## src/rtl/register_file_dumper.sv

```systemverilog
// Sequential read-out of a small register file onto a valid/ready stream with index and last marker.
// Optional clear-on-read write-back is compiled in with REGISTER_FILE_DUMPER_CLEAR_ON_READ_EN.
module register_file_dumper #(
  parameter int DATA_WIDTH = 16,
  parameter int ADDR_WIDTH = 2
) (
  input  logic                  clk,
  input  logic                  reset,
  input  logic                  start,
  output logic                  busy,
  output logic                  done,
  output logic [ADDR_WIDTH-1:0] rf_read_index,
  input  logic [DATA_WIDTH-1:0] rf_read_data,
  output logic [ADDR_WIDTH-1:0] rf_write_index,
  output logic [DATA_WIDTH-1:0] rf_write_data,
  output logic                  rf_write_enable,
  output logic                  out_valid,
  input  logic                  out_ready,
  output logic [DATA_WIDTH-1:0] out_data,
  output logic [ADDR_WIDTH-1:0] out_index,
  output logic                  out_last
);

  // state | meaning
  // IDLE  | waiting for start
  // READ  | rf_read_index = index, capture entry at the edge
  // SEND  | out_valid held until handshake, then next entry or done
  typedef enum logic [1:0] {IDLE, READ, SEND} state_t;

  localparam logic [ADDR_WIDTH-1:0] LAST_INDEX = {ADDR_WIDTH{1'b1}};

  state_t                state;
  logic [ADDR_WIDTH-1:0] index;

  always_ff @(posedge clk) begin
    if (reset) begin
      state     <= IDLE;
      index     <= '0;
      busy      <= 1'b0;
      done      <= 1'b0;
      out_valid <= 1'b0;
      out_data  <= '0;
      out_index <= '0;
      out_last  <= 1'b0;
    end else begin
      done <= 1'b0;
      case (state)
        IDLE: begin
          if (start) begin
            index <= '0;
            busy  <= 1'b1;
            state <= READ;
          end
        end
        READ: begin
          out_data  <= rf_read_data;
          out_index <= index;
          out_last  <= (index == LAST_INDEX);
          out_valid <= 1'b1;
          state     <= SEND;
        end
        SEND: begin
          if (out_ready) begin
            out_valid <= 1'b0;
            out_last  <= 1'b0;
            if (index == LAST_INDEX) begin
              busy  <= 1'b0;
              done  <= 1'b1;
              state <= IDLE;
            end else begin
              index <= index + 1'b1;
              state <= READ;
            end
          end
        end
        default: state <= IDLE;
      endcase
    end
  end

  assign rf_read_index = index;
  assign rf_write_data = '0;

`ifdef REGISTER_FILE_DUMPER_CLEAR_ON_READ_EN
  // Write-back is suppressed under reset so an abandoned beat never clears its entry.
  assign rf_write_enable = (state == SEND) && out_valid && out_ready && !reset;
  assign rf_write_index  = index;
`else
  assign rf_write_enable = 1'b0;
  assign rf_write_index  = '0;
`endif

endmodule

```

## config.mk

```make
export PLATFORM = asap7
export DESIGN_NAME = register_file_dumper
export DESIGN_NICKNAME = d
export VERILOG_FILES = /design/src/rtl/register_file_dumper.sv
export SDC_FILE = /design/constraint.sdc
export NUM_CORES = 1
export LEC_CHECK = 0
export BUFFER_PORTS_ARGS = -buffer_cell BUFx2_ASAP7_75t_R
export CAP_MARGIN = 20
export CORE_ASPECT_RATIO = 0.9
export CORE_MARGIN = 0.5
export CORE_UTILIZATION = 31
export CORNER = BC
export CTS_CLUSTER_SIZE = 10
export DETAILED_ROUTE_END_ITERATION = 16
export GPL_ROUTABILITY_DRIVEN = 0
export SKIP_LAST_GASP = 1
export SYNTH_ARGS = -nofsm -noshare
export SYNTH_HDL_FRONTEND = slang
export SYNTH_SLANG_ARGS = --single-unit
```

## constraint.sdc

```tcl
# times in ps, capacitances in fF
create_clock -name clk -period 150 [get_ports clk]
set_input_delay 15 -clock clk [delete_from_list [all_inputs] [get_ports clk]]
set_output_delay 15 -clock clk [all_outputs]
set_load 3 [all_outputs]
```

* After elaboration in Yosys (flattened, before gate mapping)
Cells that the tools add are included.
** Cells by class
- Add/sub/neg operators :: 1
- Eq/ne operators :: 7
- Mux-type cells :: 16
- Bitwise gates (word level) :: 2
- Reduce and logical (&&, ||, !) cells :: 8
** Operators by type and width (count)
- $mux W2 :: 5
- $ne A2 B2 Y1 const B :: 4
- $reduce_and A4 Y1 :: 2
- $mux W1 :: 6
- $pmux W1 S2 :: 3
- $pmux W2 S3 :: 1
- $eq A2 B2 Y1 const B :: 2
- $pmux W2 S2 :: 1
- $reduce_and A2 Y1 :: 2
- $reduce_bool A2 Y1 :: 2
- $reduce_or A3 Y1 :: 1
- $add A2 B1 Y2 const B :: 1
- $eq A2 B1 Y1 const B :: 1
- $logic_not A2 Y1 :: 1
- $not A1 Y1 :: 2
** Storage, ports and cells
- Bits in registers :: 26
- Bits of input ports :: 20
- Output and inout bits :: 43
- Logic and storage cells :: 42

* Depth between registers and ports, before layout
- Depth in word-level cells :: 4
- Mapped depth :: 4
- Gate-level depth less buffers :: 3

* Least setup slack after synthesis
Ideal clock, no wire load.
- Kind :: register to register
- From :: register state[0]
- To :: register out_data[0]
- Setup time :: 15.2 ps
- Arrival time :: 119.0 ps
- Data required time :: 134.8 ps
- Path slack :: 15.8 ps
- Stages on the path, launching flop included :: 5
- Buffers on the path :: 1
- Clock period less this slack :: 134.2 ps
- Path through :: DFFHQNx1 -> INVx2 -> AND2x4 -> BUFx6f -> OA211x2
** Between the ends
- Cells in the longest elaborated chain, start to end :: 1
** Ends and longest elaborated chain
- start, declared :: RTL line 32 : state_t state;
- start signal, assigned :: RTL line 37 : state <= IDLE;
- start signal, assigned :: RTL line 52 : state <= READ;
- start signal, assigned :: RTL line 60 : state <= SEND;
- $eq A2 B1 Y1 :: RTL line 47 : case (state)
- end signal, assigned :: RTL line 56 : out_data <= rf_read_data;
- end, declared :: RTL line 19 : output logic [DATA_WIDTH-1:0] out_data,
Every way passes these cells.
A chain may end at the register's enable or synchronous reset.

* Final worst setup path
- From :: register index[1] (netlist: rf_read_index[1])
- To :: output port rf_read_index[1]
** RTL lines
- start, declared :: RTL line 33 : logic [ADDR_WIDTH-1:0] index;
- start signal, assigned :: RTL line 71 : index <= index + 1'b1;
- end, declared :: RTL line 12 : output logic [ADDR_WIDTH-1:0] rf_read_index,
No word-level cell between the ends.

==> flow_metrics.tcl <==
set metrics [dict create \
    m2_length_um 135 \
    p_comb_share_pct 25.5 \
    dieWidth_um 9.01 \
    synthDistinctLibCells 23 \
    reg2regPathDepth 3 \
    seq_power_share_pct 52.7 \
    rr_endpoint "out_data[4]" \
    die_h_um 8.21 \
    clkPwrFrac_pct 21.9 \
    rows 26 \
    setup_slack_ps 13.8 \
    synth-compound-area-share_pct 19.8 \
    grt_pass1_vias 1174 \
    switching_share_pct 29.3 \
    cts_num_sinks 26 \
    ir_drop_uv 5000 \
    synth_comb_area_leader "buffers and inverters" \
    hp-class "input port to flip-flop" \
    synthTopCellsByCount "INVx1, DFFHQNx1, BUFx2, OA211x2, OR3x1" \
    min_period_ps 136 \
    h-tree-depth 1 \
    wl_m3_um 122 \
    arrival_ps 121 \
    coreArea_um2 55.7 \
    grt_pass1_wl_um 496 \
    ys_warn_count 1 \
    slowest_stage "DFFHQNx1" \
    worstSetupPathType "flip-flop to output port" \
    n_antenna_cell 0 \
    io_pins 63 \
    rsz0062_at_grt "false" \
    ys_seq_area_share_pct 42.4 \
    nNetsFinal 208 \
    vias 1278 \
    crit-reg2reg-launch "state[0]" \
    syn_to_final_growth_pct 21.6 \
    avgSynthCellArea_um2 0.125 \
    tightest_slew_ps 54.7 \
    hpwl_um 236 \
    power.switching_mw 0.165 \
    min_to "done" \
    drt_iter0_drc 17 \
    netlist.top_cell.by_area "DFFHQNx1" \
    cts_tree "done" \
    p_int_mw 0.398 \
    cts_resized 0 \
    clkTransAtPathRegs_ps 32 \
    netlist_area_um2 17.9 \
    wl_um 314 \
    synthSimpleGateAreaFrac_pct 16.4 \
    drtAntennaViolNets 0 \
    regToRegSetupSlack_ps 16 \
    synthFlopType "DFFHQNx1" \
    synthTopCellsByArea "DFFHQNx1, OA211x2, OR3x1" \
    firstDrtPassIters 4 \
    fmax_ghz 7.34 \
    crit_chain "INVx1 -> BUFx2" \
    fillers 336 \
    synth.most_common_cell "INVx1" \
    ys_ff_latch 26 \
    cts-root-buf "BUFx2" \
    wl_m4_um 36 \
    drc 0 \
    max_slew_margin_pct 82.9 \
    wl_per_cell_um 1.31 \
    viasPerCell 5.35 \
    min_from "reset" \
    worstHoldPathCells 4 \
    cts_buffers 3 \
    crit_path_end_kind "output port" \
    fin_skew_ps 2.74 \
    drive_gt1_share_pct 46.5 \
    hold_viol 0 \
    die_area_um2 73.9 \
    synthCells 143 \
    place_ws_ps 15.5 \
    cpPeakStageDelay_ps 51 \
    tns_ps 0 \
    finalCritPeriodShare_pct 90.8 \
    yosysTopAreaCellShare_pct 42.4 \
    multiInputGateArea_um2 6.47 \
    grt_max_degree 24 \
    async_reset_ff_share_pct 0 \
    clk_path_buf_depth 2 \
    max_cap_violations 0 \
    yosys.area_share.adder_pct 0 \
    status "complete, no violations" \
    powerDensity_mw_per_mm2 25900 \
    cp_data_required_time_ps 135 \
    clock_latency_ps 37 \
    track_usage_pct 5.34 \
    regArea_um2 7.58 \
    grt-ovfl-total 0 \
    slew_violations 0 \
    start_util_pct 32.1 \
    p_leak_nw 12.6 \
    setup_viol 0 \
    worst_setup_path_start_kind "flip-flop" \
    crit_fanout 4 \
    io_buffers 43 \
    synth_xor_area_share_pct 0 \
]
-- worst max-delay path: cells and delay by family (launching register included) --
family / cells / cell delay (ps)
DFF: 1 / 51
buffers and inverters: 2 / 33
-- layout make-up --
type                            instances  share of cell area (%)
Multi-Input combinational cell         59                    29.8
Timing Repair Buffer                   50                    17.1
Tap cell                               52                    6.97
Clock buffer                            4                    1.54
Sequential cell                        26                    34.9
Tie cell                               19                    3.82
Inverter                               29                    5.97
-- sequential cells by signal, summed over array words and instances (netlist names) --
register	flops
out_data	16
out_index	2
rf_read_index	2
state	2
busy	1
done	1
out_last	1
out_valid	1
-- cells by family (layout without fill, tap and decap cells) --
group	count (synthesis)	after routing
compound gates	28	28
other cells	1	19
flops	26	26
simple gates	31	31
buf+inv	57	83
-- placed cells by master, fill, tap and decap left out --
| master | Yosys | layout |
|---|---|---|
| BUFx2 | 21 | 48 |
| AOI211x1 | 1 | 1 |
| AO21x1 | 1 | 1 |
| OA21x2 | 4 | 4 |
| OR2x2 | 2 | 2 |
| BUFx4f | 2 | 1 |
| AOI221x1 | 1 | 1 |
| OA31x2 | 1 | 1 |
| TIELOx1 | 1 | 19 |
| OR4x1 | 1 | 1 |
| AND2x2 | 2 | 2 |
| AND2x4 | 1 | 1 |
| NAND3x1 | 1 | 1 |
| AO31x2 | 1 | 1 |
| INVx1 | 27 | 27 |
| OR3x1 | 19 | 19 |
| NAND2x2 | 1 | 1 |
| AND3x1 | 3 | 3 |
| AND4x1 | 1 | 1 |
| BUFx3 | 0 | 5 |
| DFFHQNx1 | 26 | 26 |
| OA211x2 | 19 | 19 |
| INVx2 | 2 | 2 |
-- worst max-delay path by stage --
stage	start	to	slack, ps
after global placement	state[0]	out_data[15]	17
final	rf_read_index[1]	rf_read_index[1]	14
after global routing	rf_read_index[1]	rf_read_index[1]	7
after CTS	rf_read_index[1]	rf_read_index[1]	13
after floorplan	state[0]	out_data[0]	16
after detailed placement	state[0]	out_data[6]	16
-- routing by layer --
layer	share of wire, %	GRT usage (%)
M3	39	9.11
M2	43	12.8
M6	0	0
M5	6.4	2.17
M4	11	2.29
M7	0	0
-- power by group through the flow --
stage	logic (mW)	registers [mW]	clock network (mW)
finish	0.143	0.296	0.123
CTS	0.144	0.296	0.125
global placement	0.143	0.306	0
detailed placement	0.142	0.307	0
floorplan	0.122	0.307	0
global route	0.150	0.297	0.133
-- timing repair --
item,4_1_cts,5_1_grt
setup buffers,0,0
hold endpoints to repair,3,0
hold buffers,2,0
-- metrics by stage --
step | hold WS [ps] | utilization [%] | std cells | total power, mW | area (um2)
after floorplan | 10.3 | - | 161 | 0.428 | 18.7
after global placement | 26.9 | 38.2 | 233 | 0.449 | 21.3
after detailed placement | 26.9 | 38.2 | 233 | 0.449 | 21.3
after CTS | 2.55 | 39.0 | 239 | 0.565 | 21.8
after global routing | 1.90 | 39.0 | 239 | 0.580 | 21.8
final | 2.45 | 39.0 | 239 | 0.563 | 21.8
No activity file was read; power rests on OpenSTA's default activity.
